$ cat src/rtl/pipe_pkg.sv
// Shared constants and the occupancy state type for the IF/ID skid stage.
package pipe_pkg;

  localparam int unsigned PC_W_DEF   = 32;
  localparam int unsigned INST_W_DEF = 32;
  localparam int unsigned CNT_W_DEF  = 16;

  // Canonical RISC-V bubble: addi x0, x0, 0
  localparam logic [31:0] NOP_INST = 32'h0000_0013;

  typedef enum logic [1:0] {
    ST_EMPTY = 2'd0,
    ST_ONE   = 2'd1,
    ST_TWO   = 2'd2
  } skid_state_e;

endpackage

$ cat src/rtl/sat_counter.sv
// Up-counter that sticks at all-ones; cleared only by reset.
module sat_counter #(
  parameter int unsigned W = 16
) (
  input  logic         clk_i,
  input  logic         rst_i,
  input  logic         inc_i,
  output logic [W-1:0] cnt_o
);

  logic [W-1:0] cnt_q, cnt_d;

  // NOTE: every always_comb output gets a default first, so no path can leave it unassigned and infer a latch.
  always_comb begin
    cnt_d = cnt_q;
    if (inc_i && (cnt_q != '1)) cnt_d = cnt_q + W'(1);
  end

  // NOTE: state registers use <= so every flop samples pre-edge values regardless of block order.
  always_ff @(posedge clk_i or posedge rst_i) begin
    if (rst_i) cnt_q <= '0;
    else       cnt_q <= cnt_d;
  end

  assign cnt_o = cnt_q;

endmodule

$ cat src/rtl/if_id_skid_stage.sv
// IF/ID pipeline register with a 2-entry skid so up_ready_o is purely registered.
module if_id_skid_stage
  import pipe_pkg::*;
#(
  parameter int unsigned        PC_W     = PC_W_DEF,
  parameter int unsigned        INST_W   = INST_W_DEF,
  parameter logic [INST_W-1:0]  NOP_INST = INST_W'(pipe_pkg::NOP_INST),
  parameter int unsigned        CNT_W    = CNT_W_DEF
) (
  input  logic              clk_i,
  input  logic              rst_i,
  input  logic              up_valid_i,
  output logic              up_ready_o,
  input  logic [PC_W-1:0]   pc_i,
  input  logic [INST_W-1:0] inst_i,
  input  logic              hz_i,
  input  logic              flush_i,
  output logic              dn_valid_o,
  input  logic              dn_ready_i,
  output logic [PC_W-1:0]   pc_o,
  output logic [INST_W-1:0] inst_o,
  output logic [CNT_W-1:0]  stall_cnt_o,
  output logic [CNT_W-1:0]  flush_cnt_o
);

  skid_state_e       state_q, state_d;
  logic [PC_W-1:0]   m_pc_q, m_pc_d, s_pc_q, s_pc_d;
  logic [INST_W-1:0] m_inst_q, m_inst_d, s_inst_q, s_inst_d;
  logic              m_vld, s_vld, acc, take;

  assign m_vld      = (state_q != ST_EMPTY);
  assign s_vld      = (state_q == ST_TWO);
  assign up_ready_o = ~s_vld;
  assign acc        = up_valid_i & up_ready_o;
  assign take       = m_vld & dn_ready_i & ~hz_i;

  always_comb begin
    state_d  = state_q;
    m_pc_d   = m_pc_q;
    m_inst_d = m_inst_q;
    s_pc_d   = s_pc_q;
    s_inst_d = s_inst_q;
    if (flush_i) begin
      // Data registers keep stale contents; only the valid state is dropped.
      state_d = ST_EMPTY;
    end else begin
      unique case (state_q)
        ST_EMPTY: begin
          if (acc) begin
            state_d  = ST_ONE;
            m_pc_d   = pc_i;
            m_inst_d = inst_i;
          end
        end
        ST_ONE: begin
          if (acc && take) begin
            m_pc_d   = pc_i;
            m_inst_d = inst_i;
          end else if (acc) begin
            state_d  = ST_TWO;
            s_pc_d   = pc_i;
            s_inst_d = inst_i;
          end else if (take) begin
            state_d = ST_EMPTY;
          end
        end
        ST_TWO: begin
          if (take) begin
            state_d  = ST_ONE;
            m_pc_d   = s_pc_q;
            m_inst_d = s_inst_q;
          end
        end
        default: state_d = ST_EMPTY;
      endcase
    end
  end

  // NOTE: the two data entries are reset too, so pc_o/inst_o are defined immediately after reset.
  always_ff @(posedge clk_i or posedge rst_i) begin
    if (rst_i) begin
      state_q  <= ST_EMPTY;
      m_pc_q   <= '0;
      m_inst_q <= NOP_INST;
      s_pc_q   <= '0;
      s_inst_q <= NOP_INST;
    end else begin
      state_q  <= state_d;
      m_pc_q   <= m_pc_d;
      m_inst_q <= m_inst_d;
      s_pc_q   <= s_pc_d;
      s_inst_q <= s_inst_d;
    end
  end

  assign dn_valid_o = m_vld;
  assign pc_o       = m_pc_q;
  assign inst_o     = m_vld ? m_inst_q : NOP_INST;

  sat_counter #(.W(CNT_W)) u_stall_cnt (
    .clk_i (clk_i),
    .rst_i (rst_i),
    .inc_i (m_vld & ~take & ~flush_i),
    .cnt_o (stall_cnt_o)
  );

  sat_counter #(.W(CNT_W)) u_flush_cnt (
    .clk_i (clk_i),
    .rst_i (rst_i),
    .inc_i (flush_i & m_vld),
    .cnt_o (flush_cnt_o)
  );

endmodule

$ cat config.mk
export PLATFORM = asap7
export DESIGN_NAME = if_id_skid_stage
export DESIGN_NICKNAME = d
export VERILOG_FILES = /design/src/rtl/pipe_pkg.sv /design/src/rtl/sat_counter.sv /design/src/rtl/if_id_skid_stage.sv
export SDC_FILE = /design/constraint.sdc
export NUM_CORES = 1
export LEC_CHECK = 0
export ABC_AREA = 1
export BUFFER_PORTS_ARGS = -buffer_cell BUFx2_ASAP7_75t_R
export CAP_MARGIN = 20
export CORE_ASPECT_RATIO = 1.1
export CORE_MARGIN = 1.5
export CORE_UTILIZATION = 33
export CORNER = TC
export CTS_CLUSTER_DIAMETER = 15
export DETAILED_ROUTE_END_ITERATION = 8
export PLACE_DENSITY_LB_ADDON = 0.05
export SYNTH_ARGS = -nofsm -noshare
export SYNTH_HDL_FRONTEND = slang
export SYNTH_SLANG_ARGS = --single-unit
$ cat constraint.sdc
# times in ps, capacitances in fF
create_clock -name clk_i -period 790 [get_ports clk_i]
set_clock_uncertainty 20 [all_clocks]
set_input_delay 158 -clock clk_i [delete_from_list [all_inputs] [get_ports clk_i]]
set_output_delay 158 -clock clk_i [all_outputs]
set_load 5 [all_outputs]
$ cat asap7_excerpts/config.mk
# Excerpt of asap7/config.mk
# The design's config.mk overrides what is set with ?=.
export DONT_USE_CELLS          = *x1p*_ASAP7* *xp*_ASAP7*
export DONT_USE_CELLS          += SDF* ICG*
export IO_PLACER_H             ?= M4
export IO_PLACER_V             ?= M5
export PLACE_DENSITY ?= 0.60
export MIN_ROUTING_LAYER       ?= M2
export MIN_CLK_ROUTING_LAYER   ?= M4
export MAX_ROUTING_LAYER       ?= M7
$ cat asap7_excerpts/tech.lef
# Excerpt of asap7/lef/asap7_tech_1x_201209.lef
LAYER M1
  TYPE ROUTING ;
  DIRECTION VERTICAL ;
  PITCH 0.036 ;
  WIDTH 0.018 ;
END M1
LAYER M2
  TYPE ROUTING ;
  DIRECTION HORIZONTAL ;
  WIDTH 0.018 ;
  PITCH 0.045 0.036 ;
END M2
LAYER M3
  TYPE ROUTING ;
  DIRECTION VERTICAL ;
  PITCH 0.036 ;
  WIDTH 0.018 ;
END M3
LAYER M4
  TYPE ROUTING ;
  DIRECTION HORIZONTAL ;
  PITCH 0.048 ;
  WIDTH 0.024 ;
END M4
LAYER M5
  TYPE ROUTING ;
  DIRECTION VERTICAL ;
  PITCH 0.048 ;
  WIDTH 0.024 ;
END M5
LAYER M6
  TYPE ROUTING ;
  DIRECTION HORIZONTAL ;
  PITCH 0.064 ;
  WIDTH 0.032 ;
END M6
LAYER M7
  TYPE ROUTING ;
  DIRECTION VERTICAL ;
  PITCH 0.064 ;
  WIDTH 0.032 ;
  TYPE ROUTING ;
  DIRECTION VERTICAL ;
END M7
# Excerpt of asap7/lef/asap7sc7p5t_28_R_1x_220121a.lef
SITE asap7sc7p5t
  CLASS CORE ;
  SIZE 0.054 BY 0.270 ;
END asap7sc7p5t
$ cat asap7_excerpts/setRC.tcl
# Excerpt of asap7/setRC.tcl
# Resistance in kohm and capacitance in fF, per um of wire. Final timing uses extracted values instead.
set_layer_rc -layer M2 -resistance 4.62311E-02 -capacitance 1.84542E-01
set_layer_rc -layer M3 -resistance 3.63251E-02 -capacitance 1.53955E-01
set_layer_rc -layer M4 -resistance 2.03083E-02 -capacitance 1.89434E-01
set_layer_rc -layer M5 -resistance 1.93005E-02 -capacitance 1.71593E-01
set_layer_rc -layer M6 -resistance 1.18619E-02 -capacitance 1.76146E-01
set_layer_rc -layer M7 -resistance 1.25311E-02 -capacitance 1.47030E-01
set_wire_rc -signal -resistance 3.23151E-02 -capacitance 1.73323E-01
set_wire_rc -clock -resistance 5.13971E-02 -capacitance 1.44549E-01
$ cat asap7_excerpts/cells.lib
/* An excerpt, not the whole library; the values are those that the flow read. It holds, for a
   selection of cell families, the type with the most total area after synthesis of run 1. Some
   cells of the worst setup path after layout of run 1 are included. Delay tables are given for some
   arcs of that path, cut to the rows and columns near its slews and loads. The other tables are
   samples, cut to their first index points. All files have the units and conditions of the first.
   Other cells, attributes and tables are omitted. */
/* asap7/lib/NLDM/asap7sc7p5t_AO_RVT_TT_nldm_211120.lib.gz */
library (asap7sc7p5t_AO_RVT_TT_nldm_211120) {
  delay_model : table_lookup;
  capacitive_load_unit (1,ff);
  leakage_power_unit : "1pW";
  time_unit : "1ps";
  voltage_unit : "1V";
  nom_temperature : 25;
  nom_voltage : 0.7;
  operating_conditions (PVT_0P7V_25C) {
    process : 1;
    temperature : 25;
    voltage : 0.7;
  }
  cell (AO21x1_ASAP7_75t_R) {
    area : 0.08748;
    leakage_power () {
      value : 121.333;
    }
    pin (Y) {
      direction : output;
      function : "(A1 * A2) + (B)";
    }
    pin (A1) {
      direction : input;
      capacitance : 0.556025;
      rise_capacitance : 0.556025;
      fall_capacitance : 0.547479;
    }
    pin (A2) {
      direction : input;
      capacitance : 0.57002;
      rise_capacitance : 0.57002;
      fall_capacitance : 0.56961;
    }
    pin (B) {
      direction : input;
      capacitance : 0.570737;
      rise_capacitance : 0.56451;
      fall_capacitance : 0.570737;
    }
  }
}
/* asap7/lib/NLDM/asap7sc7p5t_INVBUF_RVT_TT_nldm_220122.lib.gz */
library (asap7sc7p5t_INVBUF_RVT_TT_nldm_211120) {
  lu_table_template (delay_template_7x7_x1) {
    variable_1 : input_net_transition;
    variable_2 : total_output_net_capacitance;
  }
  cell (BUFx2_ASAP7_75t_R) {
    area : 0.0729;
    pin (Y) {
      direction : output;
      function : "A";
      timing () {
        related_pin : "A";
        timing_sense : positive_unate;
        timing_type : combinational;
        cell_fall (delay_template_7x7_x1) {
          index_1 ("20, 40");
          index_2 ("2.88, 5.76");
          values ( \
            "26.8191, 32.0155", \
            "33.4216, 38.7057" \
          );
        }
      }
    }
    pin (A) {
      direction : input;
      capacitance : 0.534279;
      rise_capacitance : 0.534279;
      fall_capacitance : 0.53423;
    }
  }
  cell (INVx1_ASAP7_75t_R) {
    area : 0.04374;
    leakage_power () {
      value : 51.1588;
    }
    pin (Y) {
      direction : output;
      function : "!A";
    }
    pin (A) {
      direction : input;
      capacitance : 0.619928;
      rise_capacitance : 0.619928;
      fall_capacitance : 0.619647;
    }
  }
}
/* asap7/lib/NLDM/asap7sc7p5t_SEQ_RVT_TT_nldm_220123.lib */
library (asap7sc7p5t_SEQ_RVT_TT_nldm_220123) {
  lu_table_template (delay_template_7x7) {
    variable_1 : input_net_transition;
    variable_2 : total_output_net_capacitance;
  }
  power_lut_template (passive_power_template_7x1) {
    variable_1 : input_transition_time;
  }
  cell (DFFASRHQNx1_ASAP7_75t_R) {
    area : 0.37908;
    leakage_power () {
      value : 288.555;
    }
    pin (QN) {
      direction : output;
      function : "IQN";
      timing () {
        related_pin : "CLK";
        timing_sense : non_unate;
        timing_type : rising_edge;
        cell_rise (delay_template_7x7) {
          index_1 ("5, 10, 20");
          index_2 ("2.88, 5.76, 11.52");
          values ( \
            "65.0016, 79.1087, 103.387", \
            "66.7304, 80.8384, 105.117", \
            "70.0939, 84.197, 108.496" \
          );
        }
      }
    }
    pin (CLK) {
      direction : input;
      capacitance : 0.462899;
      rise_capacitance : 0.462899;
      fall_capacitance : 0.461096;
      internal_power () {
        when : "(!D * !RESETN * !SETN * !QN)";
        rise_power (passive_power_template_7x1) {
          index_1 ("5, 10, 20");
          values ( \
            "0.267014, 0.264108, 0.259228" \
          );
        }
      }
    }
    pin (D) {
      direction : input;
      capacitance : 0.561679;
      rise_capacitance : 0.561679;
      fall_capacitance : 0.558755;
    }
    pin (RESETN) {
      direction : input;
      capacitance : 0.73979;
      rise_capacitance : 0.73979;
      fall_capacitance : 0.737324;
    }
    pin (SETN) {
      direction : input;
      capacitance : 1.07945;
      rise_capacitance : 1.07724;
      fall_capacitance : 1.07945;
    }
    ff (IQN,IQNN) {
      clear : "!SETN";
      clocked_on : "CLK";
      next_state : "!D";
      preset : "!RESETN";
    }
  }
}
/* asap7/lib/NLDM/asap7sc7p5t_SIMPLE_RVT_TT_nldm_211120.lib.gz */
library (asap7sc7p5t_SIMPLE_RVT_TT_nldm_211120) {
  lu_table_template (delay_template_7x7_x1) {
    variable_1 : input_net_transition;
    variable_2 : total_output_net_capacitance;
  }
  power_lut_template (power_template_7x7_x1) {
    variable_1 : input_transition_time;
    variable_2 : total_output_net_capacitance;
  }
  cell (AND2x4_ASAP7_75t_R) {
    area : 0.1458;
    pin (Y) {
      direction : output;
      function : "(A * B)";
      timing () {
        related_pin : "B";
        timing_sense : positive_unate;
        timing_type : combinational;
        cell_rise (delay_template_7x7_x1) {
          index_1 ("80, 160, 320");
          index_2 ("11.52, 23.04, 46.08");
          values ( \
            "44.768, 56.6828, 79.77", \
            "53.5716, 65.3114, 88.4222", \
            "64.5998, 76.3532, 99.2799" \
          );
        }
      }
    }
    pin (A) {
      direction : input;
      capacitance : 1.02282;
      rise_capacitance : 1.02282;
      fall_capacitance : 1.00014;
    }
    pin (B) {
      direction : input;
      capacitance : 0.986417;
      rise_capacitance : 0.98545;
      fall_capacitance : 0.986417;
    }
  }
  cell (NAND2x1_ASAP7_75t_R) {
    area : 0.08748;
    leakage_power () {
      value : 91.2355;
    }
    pin (Y) {
      direction : output;
      function : "(!A) + (!B)";
    }
    pin (A) {
      direction : input;
      capacitance : 0.990183;
      rise_capacitance : 0.990183;
      fall_capacitance : 0.953971;
    }
    pin (B) {
      direction : input;
      capacitance : 0.990331;
      rise_capacitance : 0.988843;
      fall_capacitance : 0.990331;
    }
  }
  cell (NOR2x1_ASAP7_75t_R) {
    area : 0.08748;
    leakage_power () {
      value : 82.0628;
    }
    pin (Y) {
      direction : output;
      function : "(!A * !B)";
      timing () {
        related_pin : "B";
        timing_sense : negative_unate;
        timing_type : combinational;
        cell_fall (delay_template_7x7_x1) {
          index_1 ("80, 160, 320");
          index_2 ("0.72, 1.44");
          values ( \
            "20.1884, 25.9605", \
            "26.9752, 34.8514", \
            "36.3657, 47.0843" \
          );
        }
      }
      internal_power () {
        related_pin : "B";
        rise_power (power_template_7x7_x1) {
          index_1 ("5, 10");
          index_2 ("0.72, 1.44");
          values ( \
            "0.228081, 0.232551", \
            "0.22085, 0.227728" \
          );
        }
      }
    }
    pin (A) {
      direction : input;
      capacitance : 1.00136;
      rise_capacitance : 0.963743;
      fall_capacitance : 1.00136;
    }
    pin (B) {
      direction : input;
      capacitance : 1.01718;
      rise_capacitance : 1.01718;
      fall_capacitance : 1.01471;
    }
  }
}
# Yosys cells after proc, flatten, opt, wreduce, memory -nomap -nowiden
# Cells that the tools add are included.
# op_classes
add_sub_neg	2
mul	0
div_mod_pow	0
n_lt_le_gt_ge	0
n_eq_ne	11
shift	0
n_mux	16
bitwise	11
n_reduce_logical	9
# ops
op	count
$mux 32	7
$pmux 32 s3	2
$add 16x1->16 const B	2
$ne 16x16->1 const B	2
$mux 2	6
$reduce_and 4->1	2
$and 1x1->1	6
$ne 3x3->1 const B	2
$pmux 2 s3	1
$not 1->1	5
$reduce_and 5->1	1
$ne 2x2->1 const B	2
$ne 4x4->1 const B	1
$logic_and 1x1->1	3
$ne 3x2->1 const B	1
$reduce_bool 3->1	1
$eq 2x1->1 const B	1
$eq 2x2->1 const B	1
$logic_not 2->1	1
$ne 2x1->1 const B	1
$reduce_bool 2->1	1
# word_totals
register_bits	162
latchBits	0
ramBits	0
rom_bits	0
out_inout_bits	98
mem_count	0

# Longest topological paths before layout
# Gate-level depths: netlist of run 1.
# logic_depth
depth_word	8
depth_mapped	9
mapped_depth_nobuf	7

# Modules after synthesis
# A second synthesis of run 1 with hierarchy kept.
# hier_totals
hier_cells	955
hier_area_um2	137.591
# modules_own_cells
mod	n_inst	cells_each	area_per_inst_um2	seq_area_each_um2
if_id_skid_stage	1	709	103.533	49.280
sat_counter	2	123	17.029	6.065

# Worst setup path after synthesis of run 1
# Ideal clock, no wire load.
# synth_path
path_kind	register to output
startpoint	register state_q[1]
endpoint	output port inst_o[21]
arrival_time_ps	230.2
required_ps	612.0
path_slack_ps	381.8
path_stages_with_launch	5
path_buffers	2
cell_sequence	DFFASRHQNx1 -> AND2x4 -> BUFx2 -> BUFx2 -> NOR2x1
# synth_via
elab_chain_len	2
# synth_rtl
element	line_no	source
start, declared	if_id_skid_stage.sv:26	skid_state_e state_q, state_d;
start signal, assigned	if_id_skid_stage.sv:88	state_q <= state_d;
$reduce_bool 2->1	if_id_skid_stage.sv:31	assign m_vld = (state_q != ST_EMPTY);
$mux 32	if_id_skid_stage.sv:98	assign inst_o = m_vld ? m_inst_q : NOP_INST;
end, declared	if_id_skid_stage.sv:21	output logic [INST_W-1:0] inst_o,
# Every way passes these cells.

# Worst setup path in the final report of run 1
# layout_path
startpoint	register state_q[0]
endpoint	output port inst_o[18]
# The elaborated chain is that of the path after synthesis.

# Cells and area after synthesis of run 1, for the excerpt's cell types
# synth_cells_by_type
cell	count	total_area_um2
DFFASRHQNx1	162	61.411
NOR2x1	278	24.319
AO21x1	197	17.234
NAND2x1	47	4.112
INVx1	77	3.368
BUFx2	31	2.260
AND2x4	1	0.146
other types (22)	114	13.924
all cells	907	126.773

# Cell delays on the worst setup path of the routed design of run 1
# Extracted parasitics: loads include the wires, and delays are computed at the effective capacitance, not at the whole load.
# layout_launch
path_kind	register to output
launch_clk_at_ps	84.7
# layout_path_arcs
cell	pins	edges	input_wire_delay_ps	input_transition_ps	output_load_fF	arc_delay_ps	t_out_ps
DFFASRHQNx1	CLK->QN	rise->rise	0.0	15.4	7.50	89.7	174.4
AND2x4	B->Y	rise->rise	0.5	80.3	39.52	68.7	243.5
NOR2x1	B->Y	rise->fall	9.0	103.3	1.33	27.5	280.0
BUFx2	A->Y	fall->fall	0.3	30.1	5.27	34.2	314.6
# layout_path_end
arrival_time_ps	315.1
required_ps	612.0
path_slack_ps	296.9

==> results.md, run 1 <==
* Status: finished clean
* Post-Syn Area at 127 um2
* CTS Buf Count at 17
* Arrival time worst endpoint at 315 ps
* Vias at 8511
* Leak at 94.5 nW
* Die H at 23.6 um
* Total wire length at 2800 um
* Resized Gates After CTS at 0
* Die Span X at 21.7 um
* Total core area at 377 um2
* RR Startpoint: state_q[0]$_DFFE_PP0P_
* Pwr dens at 8230 nW/um2
* Final GP Congestion at 0.557
* Clock latency on the worst-skew pair at 87 ps
* First-pass GRT wire length at 4350 um
* # hold bufs at CTS at 0
* Drt drc at 0
* Unrepaired setup endpoints after global routing: no
* Setup TNS at 0 ps
* Synth-to-layout area growth at 19.7%
* Cell breakdown of the critical path: AND2x4 > NOR2x1 > BUFx2
* Avg Vias per Cell at 6.22
* R2R depth at 6
* Vias in the first global route at 7725
* Worst Tran Pin Value at 297 ps
* Buffers on Ports at 167
* Clk slew on worst S/H paths at 15 ps
* Final setup fails at 0
* Starting Density at 33.6%
* Worst Slack Setup Final at 297 ps
* Clk buf depth at 2
* Type of origin of the critical path: flop
* Post-synth top area share at 48.4%
* Layout cell share with drive strength beyond 1 at 18.8%
* Number of iterations in the first detailed-routing pass at 4
* Fill cells at 2032
* Mapped Cells at 907
* Max VDD drop at 1.68 mV
* Period utilization at 62.4%
* Drt first-iter violations at 156
* Worst EP required at 612 ps
* ANT nets after route at 0
* Nets at 1279
* Asr flop ratio synth at 100%
* Area leader, netlist: DFFASRHQNx1
* Top cells by area in the synthesized netlist: DFFASRHQNx1 (48%), NOR2x1 (19%), AO21x1 (14%)
* Gr usage total at 6.72%
* GRT overflow at 0
* Fin. Hold Viols at 0
* Hold WC Path Type: flop to flop
* Max Cap Viol at 0
* CP max-delay cell: DFFASRHQNx1
* Synth cell types at 29
* FF+latch count, synth at 162
* Hold Crit Start: u_stall_cnt.cnt_o[15]$_DFFE_PP0P_
* Hold Crit Depth at 1
* Max FO, Critical Path at 31
* Relative slew slack at 7.06%
* Post-DP HPWL at 1940 um
* CTS H-tree lvls at 4
* Tmin final at 493 ps
* Most common cell in the synthesized netlist: NOR2x1
* Ant diodes at 0
* Sequential share of the synthesized area at 48.4%
* Critical path type: flop to primary output
* Top_reg_cell synth: DFFASRHQNx1
* YS warnings at 1
* Hold Crit Endpoint: u_stall_cnt.cnt_o[15]$_DFFE_PP0P_
* Post-synth top cells: NOR2x1 (278), AO21x1 (197), DFFASRHQNx1 (162)
* Critical Path Source: state_q[0]$_DFFE_PP0P_
* Syn Area/Cell at 0.140 um2
* Pre-CTS WS at 344 ps
* Setup Fix Bufs, Post-CTS at 0
* Cell Rows at 75
* Highest Clock Rate at 2.03 GHz
* Die area at 511 um2
* Crit. End Element: primary output
* Area of the multi-input gates at 57.7 um2
* Largest net degree at the start of global routing at 130
* Io pins at 168
* Hold slack at 40.5 ps
* Slew Viols, Final at 0
* CTS root buf: BUFx4
* Worst r2r dst: pc_o[9]$_DFFE_PP0P_
* DR WL/cell at 2.05 um
* Reg-to-reg slack, setup at 349 ps
* Register Area at 61.4 um2
* Delay of the slowest critical-path stage at 90 ps
* Sink Count at 162
* CTS tree: built
logic make-up after synthesis:
family / share of synthesized area, %
AND/OR/NAND/NOR: 25.9
AO/OA/AOI/OAI: 17.7
flip-flops: 48.4
XOR/XNOR: 1.91
other: 0.0345
buffers and inverters: 6.01
placed cells by master (no fill, tap or decap), types with 2 or more instances in the layout:
master         n
XOR2x2        14
AND4x1         2
DFFASRHQNx1  162
OA21x2         2
INVx4          2
NAND3x1        6
BUFx3          3
INVx3          4
BUFx10        19
AO21x1       197
NAND2x1       47
TIEHIx1      162
BUFx2        170
AND2x2         3
NAND2x2        3
OR3x1          4
AOI21x1       22
NOR3x1        11
BUFx8          2
INVx1         76
NOR2x1       278
OAI21x1       19
BUFx6f         2
state kept, by name, indices dropped and copies added (netlist names):
register / count
m_inst_q: 32
pc_o: 32
s_inst_q: 32
s_pc_q: 32
state_q: 2
u_flush_cnt.cnt_o: 16
u_stall_cnt.cnt_o: 16
metrics by stage:
| step | std cells | utilization (%) | area [um2] | total power [mW] |
|---|---|---|---|---|
| after global routing | 1368 | 40.2 | 152 | 1.30 |
| after CTS | 1368 | 40.2 | 152 | 1.26 |
| after floorplan | 1068 | - | 134 | 0.947 |
| final | 1368 | 40.2 | 152 | 1.25 |
| after detailed placement | 1340 | 39.0 | 147 | 1.06 |
| after global placement | 1340 | 39.0 | 147 | 1.06 |
per-layer routing:
| layer | share of wire (%) | GRT usage, % | up-vias | wire length, um |
|---|---|---|---|---|
| M1 | - | - | 3307 | - |
| M2 | 42 | 15.3 | 4759 | 1190 |
| M3 | 45 | 12.2 | 334 | 1250 |
| M4 | 7.5 | 2.78 | 109 | 209 |
| M5 | 5.3 | 2.95 | 2 | 149 |
| M6 | 0 | 0 | 0 | 0 |
| M7 | 0 | 0 | - | 0 |
layout make-up:
class / instances / share of cell area, %
clock buffers: 24 / 2.86
clock inverters: 4 / 0.202
inverters: 79 / 2.34
multi-input cells: 614 / 38.0
flip-flops and latches: 162 / 40.5
well taps: 150 / 2.88
tie cells: 162 / 4.67
repair buffers: 173 / 8.53
worst max path at each step:
stage                              endpoint  slack (ps)  depth (start not counted)
global placement       pc_o[23]$_DFFE_PP0P_         342                          8
finish                           inst_o[18]         297                          3
floorplan           m_inst_q[0]$_DFFE_PP1P_         299                          1
CTS                              inst_o[18]         288                          3
detailed placement      pc_o[7]$_DFFE_PP0P_         344                          8
global route                     inst_o[28]         275                          3
power by group:
part / internal (mW) / total [mW] / switching, mW
combinational: 0.224 / 0.551 / 0.327
clock: 0.113 / 0.202 / 0.0893
sequential: 0.393 / 0.495 / 0.102
worst max-delay path: cells and delay by family, from the launching register on:
kind	cells	cell delay (ps)
buf+inv	1	34
flops	1	90
simple gates	2	96
(Power assumes the default switching activity.)
==> run 2, diff against run 1 <==
--- a/config.mk
+++ b/config.mk
@@ -5,7 +5,7 @@
 export SDC_FILE = /design/constraint.sdc
 export NUM_CORES = 1
 export LEC_CHECK = 0
-export ABC_AREA = 1
+export ABC_AREA = 0
 export BUFFER_PORTS_ARGS = -buffer_cell BUFx2_ASAP7_75t_R
 export CAP_MARGIN = 20
 export CORE_ASPECT_RATIO = 1.1
==> constraint.sdc (replaced) <==
# times in ps, capacitances in fF
create_clock -name clk_i -period 480 [get_ports clk_i]
set_clock_uncertainty 20 [all_clocks]
set_input_delay 96 -clock clk_i [delete_from_list [all_inputs] [get_ports clk_i]]
set_output_delay 96 -clock clk_i [all_outputs]
set_load 5 [all_outputs]
==> run 2 against run 1 <==
Final cell count shrank 3.7%. Sequential cell count is the same. Non-clock buffer count up 13. Via count shrank 1.9%. Critical endpoint is now inst_o[5]. Clock power increased by 83%. Sequential share of layout area rose by 1.2 points. Synthesized cell count decreased by 6.6%. Setup slack worse by 270 ps. Global-route usage is 0.22 points higher. Combinational power is 13% lower.
==> results.md, run 2 <==
* Worst EP required at 364 ps (-248 ps)
* Cell Rows at 73 (-2.7%)
* Worst r2r dst: s_inst_q[31]$_DFFE_PP0P_
* Post-synth top cells: DFFASRHQNx1 (162), OA21x2 (136), AO21x1 (135)
* End point of the critical path: inst_o[5]
* Layout cell share with drive strength beyond 1 at 35.3% (+17 points)
* Drt drc at 0 (unchanged)
* Final core utilization at 41.1% (+0.88 points)
* DP Area at 142 um2 (-3.7%)
* Synth-to-layout area growth at 22.3%
* Post-Syn Area at 121 um2 (-4.9%)
* Type of origin of the critical path: flop
* Dpl cells at 1282 (-4.3%)
* Complex-gate fraction of the synthesized area at 22.7% (+4.9 points)
* Gr usage total at 6.94% (+0.22 points)
* FF+latch count, synth at 162 (unchanged)
* CTS root buf: BUFx4
* CTS H-tree lvls at 4 (unchanged)
* CTS Buf Count at 17 (unchanged)
* Final GP Congestion at 0.536 (-3.7%)
* Adder-Cell Fraction of Synth Area at 0% (unchanged)
* Max Cap Viol at 0 (unchanged)
* Vias in the first global route at 7629 (-1.2%)
* Worst Slack Setup Final at 28.1 ps (-269 ps)
* Arrival time worst endpoint at 336 ps (+21 ps)
* Clk slew on worst S/H paths at 15 ps (about the same)
* Total power at 1.43 mW (+14%)
* Simple-Gate Fraction of Synth Area at 16.7% (-9.1 points)
* Sink Count at 162 (unchanged)
* Ant diodes at 0 (unchanged)
* Total wire length at 2760 um (-1.7%)
* Max VDD drop at 2.92 mV (+74%)
* Highest Clock Rate at 2.21 GHz
* Synth cell types at 29 (unchanged)
* Die area at 489 um2 (-4.3%)
* Clock latency on the worst-skew pair at 87 ps (about the same)
* Die Span X at 21.2 um (-2.2%)
* RR Startpoint: state_q[0]$_DFFE_PP0P_
* R2R depth at 5 (-1)
* Avg Vias per Cell at 6.33 (+1.8%)
* Unrepaired setup endpoints after global routing: no
* Largest net degree at the start of global routing at 79 (-39%)
* Hold WC Path Type: input port to async pin
* Clk buf depth at 2 (unchanged)
* XOR/XNOR share of the synthesized area at 2.42% (+0.51 points)
* Reg-to-reg slack, setup at 140 ps (-210 ps)
* First-pass GRT wire length at 4310 um (-0.85%)
* Critical Path Source: state_q[1]$_DFFE_PP0P_
* Die H at 23.0 um (-2.2%)
* Nets at 1229 (-3.9%)
* Worst Tran Pin Value at 268 ps (-29.8 ps)
* Final setup fails at 0 (unchanged)
* Period utilization at 94.1%
* Total core area at 359 um2 (-4.9%)
* Vias at 8348 (-1.9%)
* Relative slew slack at 16.4% (+9.3 points)
* Non-Filler Instances at 1318 (-3.7%)
* Area leader, netlist: DFFASRHQNx1
* Slew Viols, Final at 0 (unchanged)
* Leak at 102 nW (+8.4%)
* Commonest non-fill, non-tap cell in the layout: BUFx2
* Critical path type: flop to primary output
* Drt first-iter violations at 119 (-24%)
* Max FO, Critical Path at 35 (+13%)
* ANT nets after route at 0 (unchanged)
* Io pins at 168 (unchanged)
* Starting Density at 33.6% (about the same)
* Status: finished clean
* Setup TNS at 0 ps (unchanged)
* Fin. Hold Viols at 0 (unchanged)
* Pwr dens at 9670 nW/um2 (+18%)
* Mapped Cells at 847 (-6.6%)
* Crit. End Element: primary output
* Pre-CTS WS at 94.9 ps (-249 ps)
* Commonest cells after routing, fill and taps aside: BUFx2 (169), DFFASRHQNx1 (162), TIEHIx1 (162)
* Post-DP HPWL at 1860 um (-4.1%)
* Design Area, Final at 147 um2 (-2.8%)
* GRT overflow at 0 (unchanged)
* Sequential share of the synthesized area at 51.0% (+2.5 points)
* Tmin final at 452 ps
* CTS tree: built
* Top cells by area in the synthesized netlist: DFFASRHQNx1 (51%), OA21x2 (12%), AO21x1 (9.8%)
* Buffers on Ports at 167 (unchanged)
* Top_reg_cell synth: DFFASRHQNx1
* Hold slack at 7.64 ps (-32.9 ps)
* Most common cell in the synthesized netlist: DFFASRHQNx1
* DR WL/cell at 2.09 um (+2.1%)
* Syn Area/Cell at 0.142 um2 (+1.8%)
* Fill cells at 1943 (-4.4%)
* Post-synth top area share at 51.0% (+2.5 points)
* Number of iterations in the first detailed-routing pass at 3 (-1)
* Largest family of logic cells by synthesized area: compound AO/OA/AOI/OAI gates
* YS warnings at 1 (unchanged)
* Asr flop ratio synth at 100% (unchanged)
[run 2: cell types whose count changed after synthesis, sizes merged, moves of 19 or more]
cell and delta:
NAND2 +23, AND2 +32, NOR2 -204, INV +25
OA21 +134, AOI21 -19, AO21 -62
[run 2: final cells by class]
class | count | area (um2) | share of cell area [%]
flip-flops and latches | 162 | 61.4 | 41.7
well taps | 146 | 4.26 | 2.89
multi-input cells | 526 | 50.4 | 34.2
clock inverters | 5 | 0.423 | 0.287
clock buffers | 27 | 5.03 | 3.41
tie cells | 162 | 7.09 | 4.81
repair buffers | 186 | 14.2 | 9.63
inverters | 104 | 4.59 | 3.12
[run 2: logic make-up (layout without fill, tap and decap cells)]
family / count (synthesis) / count (layout)
flip-flops: 162 / 162
XOR/XNOR: 18 / 18
other: 1 / 162
AO/OA/AOI/OAI: 283 / 283
AND/OR/NAND/NOR: 225 / 225
buffers and inverters: 158 / 322
[run 2: per-layer routing]
layer	global-route usage (%)	up-vias	wire (um)
M1	-	3202	-
M2	16.2	4696	1160
M3	13.0	354	1260
M4	2.67	96	220
M5	2.27	0	109
M6	0	0	0
M7	0	-	0
[run 2: worst min-delay path by stage]
| stage | end | slack (ps) | cells past startpoint |
|---|---|---|---|
| 4_1_cts | s_pc_q[22]$_DFFE_PP0P_ | 7 | 2 |
| 6_report | u_flush_cnt.cnt_o[9]$_DFFE_PP0P_ | 8 | 2 |
| 2_1_floorplan | u_flush_cnt.cnt_o[15]$_DFFE_PP0P_ | 38 | 1 |
| 3_5_place_dp | u_flush_cnt.cnt_o[15]$_DFFE_PP0P_ | 44 | 1 |
| 3_3_place_gp | u_flush_cnt.cnt_o[15]$_DFFE_PP0P_ | 43 | 1 |
| 5_1_grt | s_pc_q[22]$_DFFE_PP0P_ | 5 | 2 |
[run 2: repair_timing]
item	4_1_cts	5_1_grt
setup buffers	0	4
setup endpoints to repair	0	15
gates resized for setup	0	0
hold buffers	0	0
[run 2: power breakdown]
group / leakage, nW / total, mW / internal, mW / switching, mW
clock network: 7.84 / 0.369 / 0.216 / 0.153
registers: 29.4 / 0.576 / 0.501 / 0.0745
logic: 65.1 / 0.480 / 0.228 / 0.252
[run 2: critical path, cell delays in order (launching register included)]
cell	delay (ps)
DFFASRHQNx1	79
AND2x4	34
INVx1	9
BUFx3	46
AND2x2	36
BUFx2	28
==> run 3, diff against run 2 <==
--- a/config.mk
+++ b/config.mk
@@ -14,7 +14,8 @@
 export CORNER = TC
 export CTS_CLUSTER_DIAMETER = 15
 export DETAILED_ROUTE_END_ITERATION = 8
-export PLACE_DENSITY_LB_ADDON = 0.05
+export HOLD_SLACK_MARGIN = 6.0
+export PLACE_DENSITY = 0.51
 export SYNTH_ARGS = -nofsm -noshare
 export SYNTH_HDL_FRONTEND = slang
 export SYNTH_SLANG_ARGS = --single-unit
==> run 3 against run 2 <==
Register-to-register slack lost 14 ps. Via count grew 2.6%. Worst hold slack gained 5.8 ps. First-iteration DRC count grew 37%. Combinational power grew 1%. Count of clock-buffer cells in the layout shrank 1. Sequential cell count is the same. Final area grew 0.64%. Final cell count grew 1.1%. Highest routed layer unchanged.
==> results.md, run 3 (synthesis gave the netlist of run 2 again) <==
* Tmin final at 452 ps (+0.374 ps)
* Drt drc at 0 (unchanged)
* Starting Density at 33.6% (unchanged)
* Setup Fix Bufs, Post-CTS at 0 (unchanged)
* Fill cells at 1887 (-2.9%)
* Cell breakdown of the critical path: AND2x4 > INVx1 > BUFx6f > AND2x2 > BUFx2
* P_sw at 484 uW (+1.1%)
* Vias in the first global route at 7629 (unchanged)
* Register share of total power at 40.6% (+0.2 points)
* Max Cap Viol at 0 (unchanged)
* Clk buf depth at 2 (unchanged)
* Commonest cells after routing, fill and taps aside: BUFx2 (190), DFFASRHQNx1 (162), TIEHIx1 (162)
* Largest net degree at the start of global routing at 71 (-10%)
* CTS root buf: BUFx4
* Vias at 8568 (+2.6%)
* Total core area at 359 um2 (unchanged)
* Arrival time worst endpoint at 336 ps (about the same)
* Relative slew slack at 28.2% (+12 points)
* Combinational group share of total power at 34.2% (+0.5 points)
* DR WL/cell at 2.11 um (+1.0%)
* Crit. End Element: primary output
* Io pins at 168 (unchanged)
* Avg Vias per Cell at 6.43 (+1.5%)
* Die H at 23.0 um (unchanged)
* Resized Gates After CTS at 0 (unchanged)
* CTS H-tree lvls at 4 (unchanged)
* Layout cell share with drive strength beyond 1 at 36.1% (+0.82 points)
* Number of iterations in the first detailed-routing pass at 3 (unchanged)
* Nets at 1244 (+1.2%)
* CTS Buf Count at 17 (unchanged)
* Setup TNS at 0 ps (unchanged)
* Slew Viols, Final at 0 (unchanged)
* Pre-CTS WS at 115 ps (+20.2 ps)
* Type of origin of the critical path: flop
* Ant diodes at 0 (unchanged)
* Sink Count at 162 (unchanged)
* Highest Clock Rate at 2.21 GHz (about the same)
* Synth-to-layout area growth at 23.1%
* Leak at 103 nW (+0.72%)
* Pwr dens at 9560 nW/um2 (-1.2%)
* Final setup fails at 0 (unchanged)
* Unrepaired setup endpoints after global routing: no
* Delay of the slowest critical-path stage at 78 ps (-2 ps)
* Worst EP required at 364 ps (about the same)
* CP max-delay cell: DFFASRHQNx1
* Fin. Hold Viols at 0 (unchanged)
* Commonest non-fill, non-tap cell in the layout: BUFx2
* Net Sw Frac at 34.2% (+0.54 points)
* Clock share of power at 25.2% (-0.7 points)
* Drt first-iter violations at 163 (+37%)
* Cell Rows at 73 (unchanged)
* Period utilization at 94.2% (about the same)
* Area of the multi-input gates at 50.4 um2 (unchanged)
* Max FO, Critical Path at 28 (-20%)
* Total wire length at 2820 um (+2.2%)
* ANT nets after route at 0 (unchanged)
* Clock latency on the worst-skew pair at 87 ps (about the same)
* Cell internal pwr at 933 uW (-1.4%)
* Gr usage total at 6.96% (+0.019 points)
* Post-DP HPWL at 1880 um (+1.1%)
* Worst Slack Setup Final at 27.7 ps (-0.374 ps)
* Worst Tran Pin Value at 230 ps (-37.9 ps)
* Register Area at 61.4 um2 (unchanged)
* GRT overflow at 0 (unchanged)
* Buffers on Ports at 167 (unchanged)
* First-pass GRT wire length at 4310 um (about the same)
* # hold bufs at CTS at 0 (unchanged)
* Critical path type: flop to primary output
* Status: finished clean
* Die area at 489 um2 (unchanged)
* Die Span X at 21.2 um (unchanged)
* Hold WC Path Type: input port to flop
* Clk slew on worst S/H paths at 17 ps (about the same)
* Max VDD drop at 2.80 mV (-4.0%)
* Final GP Congestion at 0.535 (-0.13%)
* CTS tree: built
==> run 3: power by group through the flow <==
stage | logic, mW | registers [mW] | clock network, mW
final | 0.485 | 0.576 | 0.357
after global routing | 0.510 | 0.582 | 0.376
after CTS | 0.487 | 0.576 | 0.364
after detailed placement | 0.485 | 0.585 | 0
after global placement | 0.484 | 0.584 | 0
after floorplan | 0.389 | 0.577 | 0
==> run 3: cell type report <==
type	instances	share of cell area, %
clock buffers	26	3.16
clock inverters	6	0.344
inverters	104	3.10
multi-input cells	526	34.0
flip-flops and latches	162	41.4
well taps	146	2.87
tie cells	162	4.78
repair buffers	201	10.4
==> run 3: worst paths after layout <==
kind	start	depth (start not counted)	slack, ps	endpoint
max	state_q[1]$_DFFE_PP0P_	5	28	inst_o[12]
max reg2reg	state_q[1]$_DFFE_PP0P_	6	126	pc_o[23]$_DFFE_PP0P_
min	pc_i[3]	2	13	s_pc_q[3]$_DFFE_PP0P_
min in group asynchronous	rst_i	3	21	u_flush_cnt.cnt_o[9]$_DFFE_PP0P_
min reg2reg	u_flush_cnt.cnt_o[15]$_DFFE_PP0P_	1	44	u_flush_cnt.cnt_o[15]$_DFFE_PP0P_
max in group asynchronous	rst_i	4	256	pc_o[11]$_DFFE_PP0P_
==> run 3: layer usage <==
metal	track usage [%]	up-vias	wire, um
M1	-	3233	-
M2	15.7	4854	1160
M3	13.5	373	1350
M4	2.76	108	199
M5	2.34	0	103
M6	0	0	0
M7	0	-	0
==> run 3: metrics by stage <==
step           power, mW  hold slack (ps)  std cells  instance area [um2]  util (%)
6_report            1.42             13.5       1333                  148      41.4
3_5_place_dp        1.07             45.6       1281                  142      39.5
4_1_cts             1.43             6.67       1313                  147      40.9
5_1_grt             1.47             6.02       1333                  148      41.4
2_1_floorplan      0.966             38.4       1008                  128         -
3_3_place_gp        1.07             44.6       1281                  142      39.5
==> run 3: worst max-delay path, delay by kind of cell (launching register included) <==
| family | cells | cell delay, ps |
|---|---|---|
| AND/OR/NAND/NOR | 2 | 62 |
| buffers and inverters | 3 | 100 |
| flip-flops | 1 | 78 |
